## config.mk

```make
export PLATFORM = ihp-sg13g2
export DESIGN_NAME = jleightcap_pin_serdes
export DESIGN_NICKNAME = d
export VERILOG_FILES = /design/src/rtl/jleightcap_pin_serdes.sv
export SDC_FILE = /design/constraint.sdc
export NUM_CORES = 1
export LEC_CHECK = 0
export ABC_AREA = 1
export BUFFER_PORTS_ARGS = -buffer_cell sg13g2_buf_2
export CORE_MARGIN = 24
export CORE_UTILIZATION = 40
export CTS_BUF_LIST = sg13g2_buf_16
export DETAILED_ROUTE_END_ITERATION = 8
export GPL_TIMING_DRIVEN = 1
export PLACE_DENSITY = 0.66
export RECOVER_POWER = 100
export SETUP_SLACK_MARGIN = 0.02
export SYNTH_ARGS = -nofsm -noshare
export SYNTH_HDL_FRONTEND = slang
export SYNTH_SLANG_ARGS = --single-unit
```

## constraint.sdc

```tcl
create_clock -name clk -period 1.2 [get_ports clk]
set_clock_uncertainty 0.1 [all_clocks]
set_input_delay 0.12 -clock clk [delete_from_list [all_inputs] [get_ports clk]]
set_output_delay 0.12 -clock clk [all_outputs]
set_load 0.01 [all_outputs]
```

## src/rtl/jleightcap_pin_serdes.sv

```systemverilog
// Pin-level SERDES: assembles narrow instruction beats into core words and
// slices core results onto result pins. Optional macro: JLEIGHTCAP_SERDES_PARITY_EN.
module jleightcap_pin_serdes #(
    parameter int INSTR_W   = 12,
    parameter int PIN_IN_W  = 6,
    parameter int OUT_W     = 10,
    parameter int PIN_OUT_W = 5
) (
    input  logic                 clk,
    input  logic                 rst,
    input  logic [PIN_IN_W-1:0]  pin_in,
    input  logic                 pin_sof,
    output logic [INSTR_W-1:0]   core_instr,
    output logic                 core_instr_valid,
    input  logic                 core_ready,
    input  logic [OUT_W-1:0]     core_res,
    input  logic                 core_res_valid,
    output logic                 core_res_ready,
    input  logic                 core_cjump,
    output logic [PIN_OUT_W-1:0] pin_out,
    output logic                 pin_out_first,
    output logic                 pin_cjump,
    output logic                 overrun
);
    localparam int IN_BEATS  = (INSTR_W + PIN_IN_W - 1) / PIN_IN_W;
    localparam int OUT_BEATS = (OUT_W + PIN_OUT_W - 1) / PIN_OUT_W;
`ifdef JLEIGHTCAP_SERDES_PARITY_EN
    localparam int FRAME_BEATS = OUT_BEATS + 1;
`else
    localparam int FRAME_BEATS = OUT_BEATS;
`endif
    localparam int IBUF_W = IN_BEATS * PIN_IN_W;
    localparam int SH_W   = FRAME_BEATS * PIN_OUT_W;
    localparam int CNT_W  = (IN_BEATS > 1) ? $clog2(IN_BEATS) : 1;
    localparam int SCNT_W = (FRAME_BEATS > 1) ? $clog2(FRAME_BEATS) : 1;

    typedef enum logic [1:0] {IDLE, COLLECT, HOLD} des_state_t;

    des_state_t         state, state_n;
    logic [CNT_W-1:0]   cnt, cnt_n, cap_idx;
    logic               cap, set_ovr;
    logic [IBUF_W-1:0]  instr_buf;

    // A new frame always starts at beat 0; with a single-beat frame it is complete at once.
    function automatic des_state_t sof_next();
        return (IN_BEATS == 1) ? HOLD : COLLECT;
    endfunction

    always_ff @(posedge clk or negedge rst) begin
        if (!rst) begin
            state   <= IDLE;
            cnt     <= '0;
            overrun <= 1'b0;
        end else begin
            state <= state_n;
            cnt   <= cnt_n;
            if (set_ovr) overrun <= 1'b1;
        end
    end

    always_comb begin
        state_n = state;
        cnt_n   = cnt;
        cap     = 1'b0;
        cap_idx = '0;
        set_ovr = 1'b0;
        unique case (state)
            IDLE: begin
                if (pin_sof) begin
                    cap     = 1'b1;
                    cnt_n   = (IN_BEATS > 1) ? CNT_W'(1) : '0;
                    state_n = sof_next();
                end
            end
            COLLECT: begin
                cap = 1'b1;
                if (pin_sof) begin
                    cnt_n   = CNT_W'(1);
                    state_n = sof_next();
                end else begin
                    cap_idx = cnt;
                    if (cnt == CNT_W'(IN_BEATS - 1)) begin
                        cnt_n   = '0;
                        state_n = HOLD;
                    end else begin
                        cnt_n = cnt + CNT_W'(1);
                    end
                end
            end
            HOLD: begin
                if (core_ready) begin
                    if (pin_sof) begin
                        cap     = 1'b1;
                        cnt_n   = (IN_BEATS > 1) ? CNT_W'(1) : '0;
                        state_n = sof_next();
                    end else begin
                        state_n = IDLE;
                    end
                end else if (pin_sof) begin
                    set_ovr = 1'b1;
                end
            end
            default: state_n = IDLE;
        endcase
    end

    always_ff @(posedge clk or negedge rst) begin
        if (!rst) begin
            instr_buf <= '0;
        end else if (cap) begin
            instr_buf[int'(cap_idx) * PIN_IN_W +: PIN_IN_W] <= pin_in;
        end
    end

    assign core_instr       = instr_buf[INSTR_W-1:0];
    assign core_instr_valid = (state == HOLD);

    // Serializer: the whole frame (data, zero padding, optional parity beat) is
    // loaded into a shift register; beat 0 goes straight to the pins.
    logic              sbusy;
    logic [SCNT_W-1:0] sbeat;
    logic [SH_W-1:0]   res_sh, load_vec;
    logic              res_xfer;

    always_comb begin
        load_vec            = '0;
        load_vec[OUT_W-1:0] = core_res;
`ifdef JLEIGHTCAP_SERDES_PARITY_EN
        load_vec[OUT_BEATS*PIN_OUT_W] = ^core_res;
`endif
    end

    assign core_res_ready = !sbusy || (sbeat == SCNT_W'(FRAME_BEATS - 1));
    assign res_xfer       = core_res_valid && core_res_ready;

    always_ff @(posedge clk or negedge rst) begin
        if (!rst) begin
            sbusy         <= 1'b0;
            sbeat         <= '0;
            res_sh        <= '0;
            pin_out       <= '0;
            pin_out_first <= 1'b0;
        end else if (res_xfer) begin
            sbusy         <= 1'b1;
            sbeat         <= '0;
            pin_out       <= load_vec[PIN_OUT_W-1:0];
            pin_out_first <= 1'b1;
            res_sh        <= load_vec >> PIN_OUT_W;
        end else if (sbusy) begin
            pin_out_first <= 1'b0;
            if (sbeat == SCNT_W'(FRAME_BEATS - 1)) begin
                sbusy   <= 1'b0;
                sbeat   <= '0;
                pin_out <= '0;
            end else begin
                sbeat   <= sbeat + SCNT_W'(1);
                pin_out <= res_sh[PIN_OUT_W-1:0];
                res_sh  <= res_sh >> PIN_OUT_W;
            end
        end
    end

    always_ff @(posedge clk or negedge rst) begin
        if (!rst) pin_cjump <= 1'b0;
        else      pin_cjump <= core_cjump;
    end
endmodule

```

After elaboration in Yosys (flattened, before gate mapping)
Index checks and enable logic that the tools add are counted.
{"block": "classes", "n_addsub": 3, "n_mul": 1, "n_eq_ne": 6, "shifts": 2, "n_mux": 33, "n_reduce_logical": 9}
{"cell": "negator 4 -> 33 bit", "count": 1}
{"cell": "variable shift 6 x 33 -> 12 bit (first input constant)", "count": 1}
{"cell": "variable part select 6 x 33 -> 12 bit", "count": 1}
{"cell": "two-way mux 10 bit", "count": 3}
{"cell": "two-way mux 1 bit", "count": 19}
{"cell": "two-way mux 5 bit", "count": 3}
{"cell": "bitwise mux 12 bit", "count": 1}
{"cell": "two-way mux 2 bit", "count": 4}
{"cell": "one-hot mux 1 bit (3 select lines)", "count": 2}
{"cell": "one-hot mux 2 bit (3 select lines)", "count": 1}
{"cell": "!= test 2 x 1 -> 1 bit (second input constant)", "count": 2}
{"cell": "AND reduction 2 bit", "count": 2}
{"cell": "multiplier 1 x 2 -> 3 bit (second input constant)", "count": 1}
{"cell": "!= test 3 bit (second input constant)", "count": 1}
{"cell": "AND reduction 3 bit", "count": 1}
{"cell": "nonzero test 3 bit", "count": 1}
{"cell": "adder 1 bit (second input constant)", "count": 2}
{"cell": "equality test 2 x 1 -> 1 bit (second input constant)", "count": 1}
{"cell": "equality test 2 bit (second input constant)", "count": 1}
{"cell": "zero test 2 bit", "count": 1}
{"cell": "!= test 2 bit (second input constant)", "count": 1}
{"cell": "nonzero test 2 bit", "count": 1}
{"cell": "logical AND 1 bit", "count": 1}
{"cell": "zero test 1 bit", "count": 1}
{"cell": "logical OR 1 bit", "count": 1}
{"block": "word_totals", "ff_bits": 35, "elab_cells": 64}

Logic depth before layout (Yosys ltp)
Gate-level depths: netlist of the first run.
{"block": "logic_depth", "word_depth": 6, "mapped_depth": 6}

Worst setup path before layout of the first run
OpenSTA, ideal clock, no wires.
{"block": "synth_path", "kind": "flip-flop to flip-flop", "start": "reg state[0]", "end": "reg instr_buf[10], in the netlist core_instr[10]", "setup_ps": 127, "t_arrival_ps": 618, "t_required_ps": 973, "setup_slack_ps": 355, "path_stages_with_launch": 5, "path_buffers": 1, "period_less_slack_ps": 845, "path_cell_list": "dfrbpq_1 -> nor2b_2 -> nand3_1 -> buf_4 -> o21ai_1"}
{"block": "synth_between", "elab_chain_len": 6}
{"item": "from (decl)", "line_no": "39", "text": "des_state_t state, state_n;"}
{"item": "from (signal assigned)", "line_no": "55", "text": "state <= state_n;"}
{"item": "equality test 2 x 1 -> 1 bit", "line_no": "67", "text": "unique case (state)"}
{"item": "two-way mux 1 bit", "line_no": "67"}
{"item": "multiplier 1 x 2 -> 3 bit", "line_no": "111", "text": "instr_buf[int'(cap_idx) * PIN_IN_W +: PIN_IN_W] <= pin_in;"}
{"item": "negator 4 -> 33 bit", "line_no": "111"}
{"item": "variable part select 6 x 33 -> 12 bit / variable shift 6 x 33 -> 12 bit (equally long branches)", "line_no": "111"}
{"item": "bitwise mux 12 bit", "line_no": "111"}
{"item": "to (signal, indexed assignment)", "line_no": "111"}
{"item": "to (decl)", "line_no": "42", "text": "logic [IBUF_W-1:0] instr_buf;"}
Parallel ways exist; a longest one is shown, timed or not.
A chain may end at the register's enable or synchronous reset.

Worst setup path after layout of the first run
{"block": "layout_path", "start": "reg state[0]", "end": "reg instr_buf[8], in the netlist core_instr[8]"}
The elaborated chain is that of the path after synthesis.

==> metrics.md, run 1 <==
| Metric | Value |
|---|---|
| Tapcells | `0` |
| Crit path time final | `0.950 ns` |
| Mean Syn Cell Area | `16.5 µm²` |
| Largest cells by area after synthesis | `dfrbpq_1 63%, nand2_1 9.3%, nor2_1 6.9%` |
| Worst-path clk slew | `0.02 ns` |
| Yosys warns | `1` |
| Synthesis-to-finish area growth | `34.3%` |
| DRC violations left | `0` |
| Max rail drop VDD | `5.44 mV` |
| Max Cap Viol | `0` |
| Top cell type's share of synthesized area | `63.1%` |
| Max-fanout violation count | `0` |
| GRT overflow | `0` |
| Flops & latches, synth | `30` |
| Overall Global Routing Usage | `4.20%` |
| DP HPWL | `3.62 mm` |
| TNS Setup | `0 ns` |
| Port buffer count | `43` |
| CORE AREA | `5450 µm²` |
| Rel. slew slack | `90.4%` |
| Max-slew violations | `0` |
| First-pass GRT wire length | `6.96 mm` |
| Clock Path Buffers | `2` |
| CTS Root Cell | `buf_16` |
| FF+latch area | `1470 µm²` |
| Diode count | `0` |
| Vias | `1060` |
| Power per cell area | `1300 nW/µm²` |
| Crit Path Class | `reg -> reg` |
| Postcts setup bufs | `0` |
| Crit path launch type | `flop` |
| Worst slew pin tran | `0.240 ns` |
| First DRT Iteration DRCs | `51` |
| Post-CTS sizing | `0` |
| Total CTS buffers | `9` |
| Clock sink count | `30` |
| Pin count of the biggest net entering global routing | `9` |
| Multi-input gate area | `708 µm²` |
| Cts hold-fix bufs | `1` |
| Max Clk Rate | `1.05 GHz` |
| Routed Antenna Nets | `0` |
| Top Ports | `44` |
| Post-Route WL | `4.47 mm` |
| Hold Vio Cnt, Final | `0` |
| RSZ-0062 raised after global routing | `false` |
| Share of cells above drive strength 1 | `15.4%` |
| Worst Path Max Fanout | `7` |
| Fillers | `309` |
| HP Class | `in -> reg` |
| Initial core utilization | `42.8%` |
| Vias/cell | `5.27` |
| Metal3 routed wirelength | `1.78 mm` |
| Area leader, netlist | `dfrbpq_1` |
| Placer Congestion | `0.496` |
| Final Setup Violations | `0` |
| Vias in the first global route | `1118` |
| Leakage power | `0.166 µW` |
| Synthesized area | `2330 µm²` |
| Post-route clock period utilization | `79.2%` |
| Initial antenna violation count | `0` |
| Post-DR wirelength/cell | `22.2 µm` |
| Mapped Nets | `163` |
| Die X | `124 µm` |
| Routed Metal2 length | `2.61 mm` |
| Drt pass-1 iters | `4` |
| DIE AREA | `15500 µm²` |
| CP Capture Type | `flop` |
| Register area share after synthesis | `63.1%` |
| Synth cell types | `12` |
| Hold slack final | `0.0310 ns` |
| Layout Nets | `223` |
| Outcome | `completed` |
| CTS H-tree lvls | `3` |
| Clock latency on the worst-skew pair | `0.16 ns` |
| CP arrival | `0.87 ns` |
| Die height | `124 µm` |
| CTS tree | `done` |
| Metal4 wire len | `77 µm` |
| Critical Path RT | `1.12 ns` |
| Post-synthesis instance total | `141` |
| FP Rows | `19` |
-- state kept, by name, summed over array words and instances, names as in the netlist --
signal / cells
sbusy: 1
pin_out_first: 1
core_instr: 12
overrun: 1
res_sh: 5
cnt: 1
sbeat: 1
pin_out: 5
state: 2
pin_cjump: 1
-- logic make-up (layout without fill, tap and decap cells) --
| logic type | Yosys count | in the layout | share of synthesized area (%) |
|---|---|---|---|
| AO/OA/AOI/OAI | 18 | 18 | 7.17 |
| buffers and inverters | 23 | 83 | 6.07 |
| flip-flops | 30 | 30 | 63.1 |
| AND/OR/NAND/NOR | 70 | 70 | 23.7 |
-- path summary, 6_finish.rpt --
path	startpoint	to	slack (ns)	depth (start not counted)
setup / recovery	state[0]	core_instr[8]	0.25	4
hold / removal	core_res[5]	res_sh[0]	0.03	3
setup reg to reg	state[0]	core_instr[8]	0.25	4
hold reg to reg	core_instr[3]	core_instr[3]	0.18	2
max in group asynchronous	rst	core_instr[8]	0.53	2
min in group asynchronous	rst	core_instr[0]	0.16	1
-- synthesized netlist by cell type --
library cell / instances
nand2_2: 4
o21ai_1: 16
nand2_1: 30
inv_1: 20
nor2_1: 22
a21o_1: 1
nand3_1: 13
nor2b_2: 1
a21oi_1: 1
dfrbpq_1: 30
buf_2: 2
buf_4: 1
-- cell usage in the layout, fill, tap and decap left out, drive strengths merged --
cell and instances:
nor2 22, nor2b 1, buf 60, nand2 34, inv 22, a21o 1
a21oi 1, nand3 13, dfrbpq 30, dlygate4sd3 1, o21ai 16
-- where the power goes --
part	total [µW]	internal, µW	switching [µW]
Sequential	1950	1850	104
Clock	1440	1090	347
Combinational	680	247	432
Total	4070	3190	883
-- through the flow --
step	cells	setup slack (ns)	power [µW]	util, %	cell area, µm²
floorplan	141	0.355	2360	-	2330
detailed placement	189	0.253	2730	50.4	2750
finish	201	0.250	4070	57.4	3130
global route	201	0.143	4270	57.4	3130
CTS	201	0.248	4190	58.4	3180
global placement	189	0.289	2700	50.4	2750
-- per-layer routing --
| metal | up-vias | part of all wire, % | track usage (%) |
|---|---|---|---|
| Metal1 | 583 | - | - |
| Metal3 | 16 | 40 | 5.97 |
| Metal5 | - | 0 | 0 |
| Metal2 | 461 | 58 | 11.5 |
| Metal4 | 0 | 1.7 | 0 |
-- final cells by class --
class	instances	share of cell area (%)
clock buffer	9	13.1
clock inverter	2	0.348
sequential	30	47.0
inverter	20	3.48
multi-input combinational	88	22.6
timing repair buffer	52	13.5
-- worst max-delay path: stages (launching register included) --
cell	delay [ns]
dfrbpq_1	0.20
nor2b_1	0.14
nand3_1	0.10
buf_1	0.15
o21ai_1	0.12
Power figures use the tool's default switching activity.
==> run 2, diff against run 1 <==
- clock period: 1.2 -> 0.95 ns (I/O delays scaled with it)
==> run 2 against run 1 <==
First-iteration DRC count is 24% lower. Combinational power increased by 32%. Via count grew 0.94%. Core utilization increased by 0.87 points. Total power is 28% higher. Hold slack worse by 0.022 ns. Critical endpoint is now core_instr[11].
==> metrics.md, run 2 (same netlist as run 1, synthesis figures left out) <==
| Metric | Value |
|---|---|
| Crit Path Class | `reg -> reg` |
| Fin area | `3180 µm²` |
| DIE AREA | `15500 µm²` |
| Hold slack final | `0.00874 ns` |
| Clock sink count | `30` |
| GRT overflow | `0` |
| Synthesis-to-finish area growth | `36.3%` |
| Leakage power | `0.163 µW` |
| TNS Setup | `0 ns` |
| Max Cap Viol | `0` |
| Pint | `4050 µW` |
| Post-route worst setup slack | `0.0481 ns` |
| FP Rows | `19` |
| Die height | `124 µm` |
| RSZ-0062 raised after global routing | `true` |
| Max-fanout violation count | `0` |
| Max rail drop VDD | `37.8 mV` |
| Layout Nets | `228` |
| Hold Vio Cnt, Final | `0` |
| Vias | `1070` |
| Post-Route WL | `4.73 mm` |
| Flop pwr share | `47.8%` |
| Clock latency on the worst-skew pair | `0.15 ns` |
| HP Class | `in -> reg` |
| Clock Path Buffers | `2` |
| CORE AREA | `5450 µm²` |
| Max-slew violations | `0` |
| Pre-CTS setup slack | `0.0444 ns` |
| Pin count of the biggest net entering global routing | `9` |
| Die X | `124 µm` |
| Total net switching power | `1150 µW` |
| Rel. slew slack | `90.4%` |
| CP Capture Type | `flop` |
| Hold Path Depth | `3` |
| Post-route clock period utilization | `94.9%` |
| Final Setup Violations | `0` |
| R2R cell count | `4` |
| Port buffer count | `43` |
| Sw frac | `22.0%` |
| Vias in the first global route | `1114` |
| Crit path time final | `0.902 ns` |
| Drt pass-1 iters | `4` |
| Max FFs per register | `12` |
| Tapcells | `0` |
| Worst Path Max Fanout | `6` |
| Overall Global Routing Usage | `4.35%` |
| Worst slew pin tran | `0.241 ns` |
| DP HPWL | `3.84 mm` |
| First DRT Iteration DRCs | `39` |
| Critical Path RT | `0.87 ns` |
| CP arrival | `0.83 ns` |
| CTS Root Cell | `buf_16` |
| Outcome | `completed` |
| Max Clk Rate | `1.11 GHz` |
| Vias/cell | `5.19` |
| Routed Antenna Nets | `0` |
| DRC violations left | `0` |
| First-pass GRT wire length | `7.22 mm` |
| Most frequent cells in the layout | `35 x buf_1, 31 x nand2_1, 30 x dfrbpq_1, 22 x nor2_1` |
| Top Ports | `44` |
| Most common cell after layout, fill and taps aside | `buf_1` |
| Worst-path clk slew | `0.02 ns` |
| Post-DR wirelength/cell | `23.0 µm` |
| Total CTS buffers | `9` |
| Diode count | `0` |
| Initial core utilization | `42.8%` |
| Fillers | `302` |
| Power per cell area | `1640 nW/µm²` |
| Final Power | `5200 µW` |
| Initial antenna violation count | `0` |
| Area after DPL | `2760 µm²` |
| Crit path launch type | `flop` |
| CTS H-tree lvls | `3` |
| Clock power frac | `34.9%` |
| Share of cells above drive strength 1 | `17.0%` |
| Gate power share | `17.2%` |
| Placer Congestion | `0.496` |
| CTS tree | `done` |
## run 2: cell count changes in the layout (fill, tap and decap cells not counted), sizes merged
| cell | before | now |
|---|---|---|
| buf | 60 | 65 |
## run 2: worst paths after layout
check | startpoint | slack (ns) | to
worst max-delay path | state[0] | 0.05 | core_instr[11]
worst max register to register | state[0] | 0.05 | core_instr[11]
worst min register to register | core_instr[5] | 0.18 | core_instr[5]
max in group asynchronous | rst | 0.29 | core_instr[9]
worst min-delay path | core_res[6] | 0.009 | res_sh[1]
min in group asynchronous | rst | 0.16 | core_instr[0]
## run 2: metrics by stage
| stage | util [%] | std cells |
|---|---|---|
| detailed placement | 50.7 | 191 |
| global placement | 50.7 | 191 |
| global route | 58.3 | 206 |
| CTS | 58.7 | 203 |
| finish | 58.3 | 206 |
| floorplan | - | 141 |
## run 2: area by class of cell
cell class	count	area (µm²)	area share, %
repair buffers	57	461	14.5
flip-flops and latches	30	1470	46.3
clock buffers	9	408	12.9
clock inverters	2	10.9	0.343
multi-input cells	88	715	22.5
inverters	20	111	3.49
## run 2: repair_timing
action	CTS	global route
endpoints found under the setup margin	0	16
hold endpoints to repair	1	0
resized for setup	0	3
hold buffers	1	0
setup buffers	0	3
## run 2: power by group through the flow
stage | Sequential [µW] | Combinational (µW) | Clock (µW)
CTS | 2490 | 983 | 1840
global placement | 2480 | 941 | 0
detailed placement | 2500 | 973 | 0
global route | 2520 | 1040 | 1900
floorplan | 2540 | 445 | 0
finish | 2490 | 896 | 1820
## run 2: critical path: stages, from the launching register on
cell      delay, ns
dfrbpq_1       0.20
nor2b_2        0.13
nand3_1        0.10
buf_1          0.14
o21ai_1        0.10
## run 2: routing by layer
layer	routed length (µm)	vias to the layer above	part of all wire [%]	track usage [%]
Metal1	-	592	-	-
Metal2	2770	468	58	11.9
Metal3	1890	10	40	6.20
Metal4	70	0	1.5	0
Metal5	0	-	0	0
==> run 3, diff against run 2 <==
- BUFFER_PORTS_ARGS: -buffer_cell sg13g2_buf_2 -> -buffer_cell sg13g2_buf_1
==> run 3 against run 2 <==
Critical path type unchanged. Die area stayed put. Total power about the same. Largest power group unchanged. Final cell count is 2.4% higher. Global-route usage up 0.12 points. Critical path depth did not move. Hold slack barely moved. Combinational power about the same. First-iteration DRC count is 2.6% higher.
==> metrics.md, run 3 (same netlist as run 1, synthesis figures left out) <==
| Metric | Value |
|---|---|
| Outcome | `completed` |
| RSZ-0062 raised after global routing | `true` |
| Post-route clock period utilization | `92.6%` |
| Drt pass-1 iters | `4` |
| Critical Path RT | `0.87 ns` |
| Crit path cell chain | `nor2b_1 -> nand3_1 -> buf_2 -> o21ai_1` |
| FF+latch area | `1470 µm²` |
| Vias | `1071` |
| Clock Path Buffers | `2` |
| Crit path launch type | `flop` |
| R2R cell count | `4` |
| GRT Metal2 Usage | `12.4%` |
| R2R Path Start | `state[0]` |
| Post-DR wirelength/cell | `22.0 µm` |
| Hold Path Depth | `3` |
| Dpl cells | `191` |
| CTS tree | `done` |
| Vias in the first global route | `1136` |
| Final Setup Violations | `0` |
| Clock sink count | `30` |
| Routed Antenna Nets | `0` |
| Max-fanout violation count | `0` |
| Metal4 GRT Util | `0%` |
| Setup slack, reg-to-reg | `0.07 ns` |
| Min-delay src | `core_res[5]` |
| Max Clk Rate | `1.14 GHz` |
| Clock latency on the worst-skew pair | `0.15 ns` |
| DIE AREA | `15500 µm²` |
| Worst-path clk slew | `0.02 ns` |
| Port buffer count | `43` |
| Synthesis-to-finish area growth | `37.5%` |
| Hold Vio Cnt, Final | `0` |
| DP HPWL | `3.72 mm` |
| Multi-input gate area | `711 µm²` |
| Diode count | `0` |
| CTS H-tree lvls | `3` |
| Pin count of the biggest net entering global routing | `9` |
| Tapcells | `0` |
| Hold path endpoint | `res_sh[0]` |
| Worst slew pin tran | `0.244 ns` |
| Max-slew violations | `0` |
| Worst Path Max Fanout | `7` |
| Hold slack final | `0.00849 ns` |
| CTS Root Cell | `buf_16` |
| Overall Global Routing Usage | `4.48%` |
| Most common cell after layout, fill and taps aside | `buf_1` |
| FP Rows | `19` |
| Die X | `124 µm` |
| Vias/cell | `5.08` |
| Final Power | `5190 µW` |
| Die height | `124 µm` |
| Max FFs per register | `12` |
| Layout Nets | `233` |
| TNS Setup | `0 ns` |
| Power per cell area | `1620 nW/µm²` |
| First-pass GRT wire length | `7.39 mm` |
| Max Cap Viol | `0` |
| Worst R2R End | `core_instr[9]` |
| Crit Path Class | `reg -> reg` |
| Max rail drop VDD | `10.0 mV` |
| Leakage power | `0.161 µW` |
| Critical path's slowest cell | `dfrbpq_2` |
| Share of cells above drive strength 1 | `7.58%` |
| Largest stage delay, worst path | `0.19 ns` |
| Rel. slew slack | `90.3%` |
| DRC violations left | `0` |
| Metal3 GRT Util | `6.24%` |
| Fillers | `304` |
| CP Capture Type | `flop` |
| Top Ports | `44` |
| Final non-filler cell total | `211` |
| First DRT Iteration DRCs | `40` |
| Kind of cell adding the most delay to the critical path | `simple AND/OR/NAND/NOR gates` |
| Post-Route WL | `4.65 mm` |
| Crit path time final | `0.879 ns` |
| Most crowded layer after global routing | `Metal2` |
| Total CTS buffers | `9` |
| HP Class | `in -> reg` |
| GRT overflow | `0` |
| CP arrival | `0.80 ns` |
| Most frequent cells in the layout | `56 x buf_1, 31 x nand2_1, 29 x dfrbpq_1, 22 x nor2_1, 21 x inv_1` |
| CORE AREA | `5450 µm²` |
| Worst Path Buf+Inv | `1` |
| Initial antenna violation count | `0` |
| Initial core utilization | `42.8%` |
| Placer Congestion | `0.496` |
==> run 3: through the flow <==
step                setup slack (ns)  cell area, µm²  util [%]
finish                        0.0707            3200      58.8
global route                -0.00882            3200      58.8
CTS                           0.0312            3190      58.6
detailed placement            0.0312            2710      49.7
global placement              0.0823            2710      49.7
floorplan                      0.105            2330         -
==> run 3: layout make-up <==
type,count,area share [%]
repair buffers,62,15.3
clock buffers,9,12.7
multi-input cells,88,22.2
clock inverters,2,0.340
inverters,20,3.46
flip-flops and latches,30,45.9
==> run 3: worst register-to-register path, stage by stage (launching register included) <==
cell and delay (ns):
dfrbpq_2 0.19, nor2b_1 0.12, nand3_1 0.11, buf_2 0.13
o21ai_1 0.10
==> run 3: metal layers <==
layer	vias to the layer above	wire, µm	share of wire (%)
Metal2	462	2720	58
Metal5	-	0	0
Metal3	6	1880	40
Metal4	0	54	1.2
Metal1	603	-	-
==> run 3: how the worst max path moves through the flow <==
stage | startpoint | end | slack, ns | cells after the start
2_1_floorplan | state[0] | core_instr[10] | 0.10 | 4
3_3_place_gp | state[0] | core_instr[4] | 0.08 | 4
3_5_place_dp | state[0] | core_instr[9] | 0.03 | 4
4_1_cts | state[0] | core_instr[4] | 0.03 | 4
5_1_grt | state[1] | core_instr[1] | -0.009 | 6
6_report | state[0] | core_instr[9] | 0.07 | 4
==> run 3: what timing repair did <==
item | in CTS | in global routing
hold buffers | 4 | 0
endpoints found under the setup margin | 0 | 19
hold endpoints to repair | 4 | 0
setup buffers | 0 | 5
gates resized for setup | 0 | 4
==> run 3: where the power goes <==
group	internal, µW	switching (µW)
logic	338	556
registers	2340	137
clock network	1380	443
total	4060	1140
